File: config.mk
export PLATFORM = ihp-sg13g2
export DESIGN_NAME = delay_timer_arbiter_flat
export DESIGN_NICKNAME = d
export VERILOG_FILES = /design/src/rtl/delay_timer_arbiter_pkg.sv /design/src/rtl/delay_timer_arbiter_if.sv /design/src/rtl/tick_prescaler.sv /design/src/rtl/delay_timer_arbiter.sv /design/src/flat_wrapper.sv
export SDC_FILE = /design/constraint.sdc
export NUM_CORES = 1
export LEC_CHECK = 0
export BUFFER_PORTS_ARGS = -buffer_cell sg13g2_buf_4
export CORE_UTILIZATION = 61
export CTS_CLUSTER_DIAMETER = 40
export DETAILED_ROUTE_END_ITERATION = 6
export GPL_TIMING_DRIVEN = 0
export PLACE_DENSITY = 0.83
export SYNTH_ARGS = -nofsm -noshare
export SYNTH_HDL_FRONTEND = slang
export SYNTH_SLANG_ARGS = --single-unit
File: constraint.sdc
create_clock -name clk -period 2.55 [get_ports clk]
set_input_delay 0.255 -clock clk [delete_from_list [all_inputs] [get_ports clk]]
set_output_delay 0.255 -clock clk [all_outputs]
set_load 0.01 [all_outputs]
File: src/rtl/delay_timer_arbiter_pkg.sv
// Shared definitions for the memory-game delay timer arbiter.
// Holds the FSM state encoding, the requester indices, the default tick
// divider, the prescaler counter width and a small pointer helper.
package delay_timer_arbiter_pkg;

  typedef enum logic [1:0] {
    ST_IDLE = 2'd0,
    ST_RUN  = 2'd1,
    ST_DONE = 2'd2
  } state_e;

  localparam int unsigned NUM_REQ          = 2;
  localparam int unsigned REQ_DISP         = 0;  // sequence-display LED on-time
  localparam int unsigned REQ_TMO          = 1;  // player-input timeout
  localparam int unsigned TICK_DIV_DEFAULT = 100;
  localparam int unsigned PRESC_W          = 7;

  // Round-robin pointer after serving requester w: prefer the other one.
  function automatic logic other_req(input logic w);
    return ~w;
  endfunction

endpackage

File: src/rtl/delay_timer_arbiter_if.sv
// Request/grant bus between the game FSM (master) and the delay timer
// arbiter (slave).
//   req   : per-requester request level, held until done is seen
//   dur0  : requester 0 duration in ticks
//   dur1  : requester 1 duration in ticks
//   gnt   : one-hot grant
//   done  : per-requester completion level
//   busy  : arbiter not idle
//   tick  : one-cycle prescaler pulse
interface delay_timer_arbiter_if #(
  parameter int unsigned DUR_W = 8
);

  logic [1:0]       req;
  logic [DUR_W-1:0] dur0;
  logic [DUR_W-1:0] dur1;
  logic [1:0]       gnt;
  logic [1:0]       done;
  logic             busy;
  logic             tick;

  modport master (
    output req, dur0, dur1,
    input  gnt, done, busy, tick
  );

  modport slave (
    input  req, dur0, dur1,
    output gnt, done, busy, tick
  );

endinterface

File: src/rtl/tick_prescaler.sv
// Interval prescaler: emits a registered one-cycle tick every TICK_DIV
// enabled cycles. clr has priority over en and restarts the interval.
// Ports:
//   clk  : system clock
//   rst  : asynchronous active-low reset
//   en   : count enable
//   clr  : synchronous clear of count and tick
//   tick : one-cycle pulse
module tick_prescaler
  import delay_timer_arbiter_pkg::*;
#(
  parameter int unsigned TICK_DIV = TICK_DIV_DEFAULT
) (
  input  logic clk,
  input  logic rst,
  input  logic en,
  input  logic clr,
  output logic tick
);

  localparam int unsigned CNT_W = PRESC_W;
  localparam logic [CNT_W-1:0] CNT_LAST = CNT_W'(TICK_DIV - 1);

  logic [CNT_W-1:0] cnt;

  // Count 0..TICK_DIV-1; the tick flop rises on the edge that wraps the count.
  always_ff @(posedge clk or negedge rst) begin
    if (!rst) begin
      cnt  <= '0;
      tick <= 1'b0;
    end else if (clr) begin
      cnt  <= '0;
      tick <= 1'b0;
    end else if (en) begin
      if (cnt == CNT_LAST) begin
        cnt  <= '0;
        tick <= 1'b1;
      end else begin
        cnt  <= cnt + CNT_W'(1);
        tick <= 1'b0;
      end
    end else begin
      tick <= 1'b0;
    end
  end

endmodule

File: src/rtl/delay_timer_arbiter.sv
// Shares one prescaled interval timer between the sequence-display
// requester (0) and the player-input timeout requester (1). Round-robin
// arbitration, duration latch, tick countdown and done handshake.
// Ports:
//   clk : system clock
//   rst : asynchronous active-low reset
//   bus : slave side of delay_timer_arbiter_if (req/dur0/dur1 in,
//         gnt/done/busy/tick out)
module delay_timer_arbiter
  import delay_timer_arbiter_pkg::*;
#(
  parameter int unsigned TICK_DIV = TICK_DIV_DEFAULT,
  parameter int unsigned DUR_W    = 8
) (
  input  logic                  clk,
  input  logic                  rst,
  delay_timer_arbiter_if.slave  bus
);

  state_e               state;
  state_e               state_nxt;
  logic [DUR_W-1:0]     remaining;
  logic [DUR_W-1:0]     remaining_nxt;
  logic                 ptr;
  logic                 ptr_nxt;
  logic                 win;
  logic                 win_nxt;
  logic [NUM_REQ-1:0]   gnt_q;
  logic [NUM_REQ-1:0]   gnt_nxt;
  logic [NUM_REQ-1:0]   done_q;
  logic [NUM_REQ-1:0]   done_nxt;
  logic                 busy_q;
  logic                 win_sel;
  logic [DUR_W-1:0]     dur_sel;
  logic                 presc_clr;
  logic                 presc_en;
  logic                 tick;

  assign presc_en = (state == ST_RUN);

  tick_prescaler #(
    .TICK_DIV (TICK_DIV)
  ) u_prescaler (
    .clk  (clk),
    .rst  (rst),
    .en   (presc_en),
    .clr  (presc_clr),
    .tick (tick)
  );

  // Next-state, arbitration and countdown.
  always_comb begin
    state_nxt     = state;
    remaining_nxt = remaining;
    ptr_nxt       = ptr;
    win_nxt       = win;
    gnt_nxt       = gnt_q;
    done_nxt      = done_q;
    presc_clr     = 1'b0;
    win_sel       = ptr;
    dur_sel       = bus.dur0;

    // Both requesting: the pointer decides; otherwise the single requester.
    if (bus.req == 2'b11) begin
      win_sel = ptr;
    end else begin
      win_sel = bus.req[REQ_TMO];
    end
    dur_sel = (win_sel == 1'(REQ_TMO)) ? bus.dur1 : bus.dur0;

    unique case (state)
      ST_IDLE: begin
        if (|bus.req) begin
          win_nxt          = win_sel;
          gnt_nxt          = '0;
          gnt_nxt[win_sel] = 1'b1;
          remaining_nxt    = dur_sel;
          presc_clr        = 1'b1;
          state_nxt        = (dur_sel == '0) ? ST_DONE : ST_RUN;
        end
      end

      ST_RUN: begin
        // A dropped request aborts, even on the edge of the final tick.
        if (!bus.req[win]) begin
          gnt_nxt   = '0;
          done_nxt  = '0;
          ptr_nxt   = other_req(win);
          state_nxt = ST_IDLE;
        end else if (tick && (remaining != '0)) begin
          remaining_nxt = remaining - DUR_W'(1);
          if (remaining == DUR_W'(1)) begin
            done_nxt[win] = 1'b1;
            state_nxt     = ST_DONE;
          end
        end
      end

      ST_DONE: begin
        if (!bus.req[win]) begin
          gnt_nxt   = '0;
          done_nxt  = '0;
          ptr_nxt   = other_req(win);
          state_nxt = ST_IDLE;
        end else begin
          // Zero-length jobs reach DONE one edge before done rises.
          done_nxt[win] = 1'b1;
        end
      end

      default: begin
        gnt_nxt   = '0;
        done_nxt  = '0;
        state_nxt = ST_IDLE;
      end
    endcase
  end

  // State and registered outputs.
  always_ff @(posedge clk or negedge rst) begin
    if (!rst) begin
      state     <= ST_IDLE;
      remaining <= '0;
      ptr       <= 1'b0;
      win       <= 1'b0;
      gnt_q     <= '0;
      done_q    <= '0;
      busy_q    <= 1'b0;
    end else begin
      state     <= state_nxt;
      remaining <= remaining_nxt;
      ptr       <= ptr_nxt;
      win       <= win_nxt;
      gnt_q     <= gnt_nxt;
      done_q    <= done_nxt;
      busy_q    <= (state_nxt != ST_IDLE);
    end
  end

  assign bus.gnt  = gnt_q;
  assign bus.done = done_q;
  assign bus.busy = busy_q;
  assign bus.tick = tick;

endmodule

File: src/flat_wrapper.sv
// flat-port wrapper written by rule: the top's interface ports become plain ports
module delay_timer_arbiter_flat import delay_timer_arbiter_pkg::*;
#(
  parameter int unsigned TICK_DIV = TICK_DIV_DEFAULT,
  parameter int unsigned DUR_W    = 8
)
  (clk, rst, bus_req, bus_dur0, bus_dur1, bus_gnt, bus_done, bus_busy, bus_tick);
  delay_timer_arbiter_if #(.DUR_W(DUR_W)) bus_i ();
  input  logic clk;
  input  logic rst;
  input wire logic [$bits(bus_i.req)-1:0] bus_req;
  input wire logic [$bits(bus_i.dur0)-1:0] bus_dur0;
  input wire logic [$bits(bus_i.dur1)-1:0] bus_dur1;
  output wire logic [$bits(bus_i.gnt)-1:0] bus_gnt;
  output wire logic [$bits(bus_i.done)-1:0] bus_done;
  output wire logic [$bits(bus_i.busy)-1:0] bus_busy;
  output wire logic [$bits(bus_i.tick)-1:0] bus_tick;
  assign bus_i.req = bus_req;
  assign bus_i.dur0 = bus_dur0;
  assign bus_i.dur1 = bus_dur1;
  assign bus_gnt = bus_i.gnt;
  assign bus_done = bus_i.done;
  assign bus_busy = bus_i.busy;
  assign bus_tick = bus_i.tick;
  delay_timer_arbiter #(.TICK_DIV(TICK_DIV), .DUR_W(DUR_W)) u_core (.clk(clk), .rst(rst), .bus(bus_i));
endmodule
==> results of run 1 <==
flip-flops by register name (all words and copies together) (netlist names):
register and cells:
u_core.state 2, u_core.win 1, u_core.ptr 1, u_core.bus.done 2, u_core.bus.gnt 2, u_core.u_prescaler.tick 1
u_core.u_prescaler.cnt 7, u_core.bus.busy 1, u_core.remaining 8
critical path, stage by stage (launching register included):
cell and delay, ns:
dfrbpq_1 0.21, buf_8 0.08, buf_1 0.16, nor2b_1 0.14, buf_2 0.09, buf_1 0.17, buf_2 0.15, buf_1 0.18
o21ai_1 0.11, a22oi_1 0.08
cells in the final DEF (no fill, tap or decap), types with 2 or more instances in the layout:
cell      instances
nor3_1            4
buf_1            11
nand2_1          12
mux2_1            9
inv_1            14
a21oi_1           8
o21ai_1          32
nand3_1           4
buf_2             7
a22oi_1           5
and2_1            4
nor2_1           17
dfrbpq_1         25
nand3b_1          2
buf_4            25
nor2b_1           5
nand2b_1          6
buf_8             2
a21o_1            7
nor4_1            6
or2_1             2
per-layer routing:
layer	wire length, um	share of wire
Metal2	2850	0.54
Metal3	2120	0.40
Metal4	310	0.059
Metal5	0	0
cell type report:
cell class | instances | share of cell area
Timing Repair Buffer | 35 | 0.138
Clock inverter | 3 | 0.00517
Sequential cell | 25 | 0.388
Buffer | 5 | 0.0230
Clock buffer | 5 | 0.0144
Inverter | 11 | 0.0190
Multi-Input combinational cell | 131 | 0.413
cell families (layout without fill, tap and decap cells):
logic type | after synthesis | in the layout | synth area share
compound gates | 53 | 53 | 0.196
buf+inv | 16 | 59 | 0.0498
flops | 25 | 25 | 0.460
mux | 9 | 9 | 0.0614
simple gates | 69 | 69 | 0.233
worst max-delay path by stage:
| stage | startpoint | end | slack [ns] | depth (start not counted) |
|---|---|---|---|---|
| floorplan | bus_req[0] | u_core.remaining[5]$_DFFE_PN0P_ | 1.52 | 6 |
| global placement | bus_req[0] | u_core.remaining[5]$_DFFE_PN0P_ | 1.32 | 7 |
| detailed placement | bus_req[0] | u_core.remaining[4]$_DFFE_PN0P_ | 1.10 | 8 |
| CTS | u_core.state[0]$_DFF_PN0_ | u_core.remaining[5]$_DFFE_PN0P_ | 1.08 | 9 |
| global route | u_core.state[0]$_DFF_PN0_ | u_core.remaining[7]$_DFFE_PN0P_ | 0.94 | 9 |
| finish | u_core.state[0]$_DFF_PN0_ | u_core.remaining[2]$_DFFE_PN0P_ | 1.07 | 9 |
power by group:
group          switching, mW  internal (mW)  total, mW
Combinational          0.250          0.220      0.470
Sequential            0.0860          0.714      0.800
Clock                 0.0857         0.0431      0.129
Total                  0.422          0.977       1.40
metrics by stage:
stage	power, mW	util	std cells	instance area, um^2	hold slack, ns
after floorplan	1.11	-	172	2660	0.277
after global placement	1.23	0.716	197	3020	0.290
after detailed placement	1.27	0.733	207	3100	0.301
final	1.40	0.748	215	3160	0.290
after global routing	1.48	0.748	215	3160	0.289
after CTS	1.39	0.748	215	3160	0.280
==> reports/metrics.cfg, run 1 <==
[run_status]
status = finished clean

[floorplanning]
core-area_um2 = 4230
die_h_um = 101
start_util = 0.630
chipWidth_um = 101
ioPinCount = 26
tapCellCount = 0
dieArea_um2 = 10200
num_rows = 17

[final_layout]
multi_input_area_um2 = 1300
nFillCells = 183
antennaDiodeCount = 0
fin_nets = 234
drive_above_1_share = 0.181
syn_to_final_growth_pct = 18.7
regArea_um2 = 1220

[detailed_routing]
drtIter0Drc = 101
drcViolationCount = 0
via_per_inst = 6.47
vias = 1391
drt-total-wl_um = 5280
wl_per_cell_um = 24.6
ant_nets = 0
drt_pass1_iterations = 4

[sta]
timing.fmax_mhz = 675
hold_violations = 0
fin_ws_ns = 1.07
rsz0062_at_grt = no
finalCriticalPeriod_ns = 1.48
drv_fanout = 0
finalCritPeriodShare = 0.581
tightest_slew_ns = 0.299
skew_ns = 0.0145
slew_viol_final = 0
finalSetupViolCount = 0
slew_headroom = 0.881
fin_setup_tns_ns = 0

[cts]
clock_path_buffers = 2
cts_resized = 0
cts_root_buffer = buf_2
clock-sinks = 25
clock_latency_ns = 0.21
cts_buffers = 5
cts_setup_buffers = 0
postCtsHoldBufs = 0
ctsHtreeMaxLevel = 2
clk_pin_slew_ns = 0.08
cts_tree = built

[min_path]
whs_path_depth = 3
min-delay-start = bus_req[1]
hold_end = u_core.ptr$_DFFE_PN0P_
worstHoldPathType = input pin to flip-flop

[logic_synthesis]
ys_seq_elements = 25
yosysTopAreaCellShare = 0.460
synth.net_count = 192
syn-mean-instance-area_um2 = 15.5
synth.distinct_cells = 28
synth_area_leaders = dfrbpq_1 46%, o21ai_1 11%, mux2_1 6.1%
synth_common_cells = 32 x o21ai_1, 25 x dfrbpq_1, 17 x nor2_1, 12 x nand2_1, 11 x inv_1
syn-instance-count = 172
synth_top_cell_by_area = dfrbpq_1
synth-warning-count = 1
yosysMostFrequentCell = o21ai_1
syn_area_um2 = 2660
ys_seq_area_frac = 0.460
synth_flop_cell = dfrbpq_1

[place]
place.port_buffers = 25
pre_cts_ws_ns = 1.10
dpl.hpwl_um = 4220
gp_congestion = 0.454

[global_route]
use_metal2 = 0.211
antenna_found_initial = 0
grtUsageTotal = 0.0760
use_metal4 = 0.00567
grt_pass1_wl_um = 8830
grt_overflow_total = 0
use_metal3 = 0.104
busiest_layer = Metal2
grt_max_degree = 9
grt_pass1_vias = 1447

[worst_setup_path]
critPathLaunchType = flip-flop
r2r_setup_slack_ns = 1.07
cp-end-kind = flip-flop
arrival_ns = 1.57
worstRegToRegCells = 9
r2r_start = u_core.state[0]$_DFF_PN0_
critPathKind = flip-flop to flip-flop
path_max_fanout = 8
r2r-end = u_core.remaining[2]$_DFFE_PN0P_
cp.required_ns = 2.64

[power]
leakagePower_nw = 88.5
power_density_nw_per_um2 = 443
ir_drop_v = 0.00645

[job]
maxCapViolCount = 0

Note: power is estimated with default switching activity, not from simulation.
==> run 2, diff against run 1 <==
--- a/config.mk
+++ b/config.mk
@@ -6,11 +6,11 @@
 export NUM_CORES = 1
 export LEC_CHECK = 0
 export BUFFER_PORTS_ARGS = -buffer_cell sg13g2_buf_4
-export CORE_UTILIZATION = 61
+export CORE_UTILIZATION = 51
 export CTS_CLUSTER_DIAMETER = 40
 export DETAILED_ROUTE_END_ITERATION = 6
 export GPL_TIMING_DRIVEN = 0
-export PLACE_DENSITY = 0.83
+export PLACE_DENSITY = 0.73
 export SYNTH_ARGS = -nofsm -noshare
 export SYNTH_HDL_FRONTEND = slang
 export SYNTH_SLANG_ARGS = --single-unit
==> constraint.sdc (replaced) <==
create_clock -name clk -period 1.25 [get_ports clk]
set_input_delay 0.125 -clock clk [delete_from_list [all_inputs] [get_ports clk]]
set_output_delay 0.125 -clock clk [all_outputs]
set_load 0.01 [all_outputs]
==> run 2 against run 1 <==
Against the previous run:
- sequential power up 110%
- total power grew 120%
- sequential cell count unchanged
- utilization fell by 7.4 points
- critical path depth decreased by 4
- global-route usage down 0.90 points
- largest cell class unchanged
- highest routed layer is now Metal5
==> reports/metrics.cfg, run 2 (synthesis results as in run 1) <==
[final_layout]
regArea_um2 = 1220
layout_common_cells = 32 x o21ai_1, 32 x buf_4, 25 x dfrbpq_1, 17 x nor2_1, 14 x inv_1
antennaDiodeCount = 0
largest_reg_flops = 8
fin_area_um2 = 3280
nFillCells = 231
syn_to_final_growth_pct = 23.2
final_core_util = 0.674
fin_nets = 238
top_regs = u_core.remaining x8, u_core.u_prescaler.cnt x7
largest-register = u_core.remaining
drive_above_1_share = 0.210
multi_input_area_um2 = 1320

[sta]
hold_ws_ns = 0.173
drv_fanout = 0
slew_viol_final = 0
skew_ns = 0.00626
finalCritPeriodShare = 0.937
timing.fmax_mhz = 854
hold_violations = 0
finalCriticalPeriod_ns = 1.17
finalSetupViolCount = 0
fin_setup_tns_ns = 0
slew_headroom = 0.876
tightest_slew_ns = 0.311

[run_status]
status = finished clean

[detailed_routing]
vias = 1385
via_per_inst = 6.32
ant_nets = 0
drcViolationCount = 0
drtIter0Drc = 84
drt-total-wl_um = 5300
drt_pass1_iterations = 4
wl_per_cell_um = 24.2

[worst_setup_path]
critPathLaunchType = flip-flop
critPathMaxStageDelay_ns = 0.25
path_max_fanout = 4
cp-end-kind = flip-flop
arrival_ns = 1.24
cp.required_ns = 1.32
critPathKind = flip-flop to flip-flop
crit_path_cell_trace = nor4_2 > a221oi_1 > or2_2 > a21o_1 > o21ai_1
critPathSlowestCell = nor4_2

[global_route]
grt_overflow_total = 0
grt_max_degree = 9
grtUsageTotal = 0.0670
grt_pass1_wl_um = 8420
grt_pass1_vias = 1399
antenna_found_initial = 0

[power]
power.total_mw = 3.03
power_density_nw_per_um2 = 925
leakagePower_nw = 122
ir_drop_v = 0.0106

[cts]
clock_path_buffers = 2
cts_tree = built
ctsHtreeMaxLevel = 2
cts_buffers = 5
cts_root_buffer = buf_4
clock-sinks = 25
clk_pin_slew_ns = 0.05
clock_latency_ns = 0.20

[place]
dpl.hpwl_um = 4190
place_area_um2 = 3100
place.port_buffers = 25
gp_congestion = 0.451

[job]
maxCapViolCount = 0

[floorplanning]
ioPinCount = 26
core-area_um2 = 4870
start_util = 0.547
die_h_um = 107
chipWidth_um = 107
tapCellCount = 0
dieArea_um2 = 11500
num_rows = 18

[min_path]
worstHoldPathType = input pin to flip-flop

## run 2: changes by cell type in the layout (fill, tap and decap cells not counted), sizes merged
cell | before | now
buf | 45 | 49
## run 2: metal layers
metal / vias to the layer above / share of wire / GRT usage / wire length [um]
Metal1: 722 / - / - / -
Metal2: 615 / 0.56 / 0.170 / 2960
Metal3: 46 / 0.40 / 0.103 / 2100
Metal4: 2 / 0.044 / 0.00426 / 236
Metal5: - / 0.0023 / 0 / 12
## run 2: critical path, delay by kind of cell (launching register included)
| family | cells | cell delay, ns |
|---|---|---|
| flip-flops | 1 | 0.22 |
| AO/OA/AOI/OAI | 3 | 0.36 |
| AND/OR/NAND/NOR | 2 | 0.46 |
## run 2: repair_timing
| item | in CTS | in global routing |
|---|---|---|
| setup endpoints to repair | 13 | 13 |
| pin swaps | 1 | 4 |
| setup buffers | 1 | 2 |
| hold buffers | 0 | 0 |
| resized for setup | 4 | 7 |
## run 2: where the power goes
group / switching [mW] / internal [mW]
registers: 0.183 / 1.47
clock network: 0.178 / 0.155
logic: 0.513 / 0.535
total: 0.874 / 2.16
## run 2: final timing paths
check / startpoint / endpoint / slack, ns / cells past startpoint
setup / recovery: u_core.remaining[1]$_DFFE_PN0P_ / u_core.remaining[6]$_DFFE_PN0P_ / 0.08 / 5
hold / removal: bus_req[1] / u_core.ptr$_DFFE_PN0P_ / 0.17 / 3
setup reg to reg: u_core.remaining[1]$_DFFE_PN0P_ / u_core.remaining[6]$_DFFE_PN0P_ / 0.08 / 5
hold reg to reg: u_core.bus.done[0]$_DFFE_PN0P_ / u_core.bus.done[0]$_DFFE_PN0P_ / 0.31 / 2
max in group asynchronous: rst / u_core.u_prescaler.cnt[1]$_DFFE_PN0P_ / 0.72 / 3
min in group asynchronous: rst / u_core.state[1]$_DFF_PN0_ / 0.38 / 3
## run 2: final cells by class
| cell class | count | share of cell area |
|---|---|---|
| sequential | 25 | 0.374 |
| timing repair buffer | 39 | 0.152 |
| buffer | 5 | 0.0266 |
| clock inverter | 3 | 0.00498 |
| clock buffer | 5 | 0.0221 |
| inverter | 11 | 0.0183 |
| multi-input combinational | 131 | 0.402 |
## run 2: metrics by stage
stage,std cells,setup slack (ns)
2_1_floorplan,172,0.276
3_3_place_gp,197,0.109
3_5_place_dp,208,-0.217
4_1_cts,217,0.0142
5_1_grt,219,-0.0143
6_report,219,0.0787
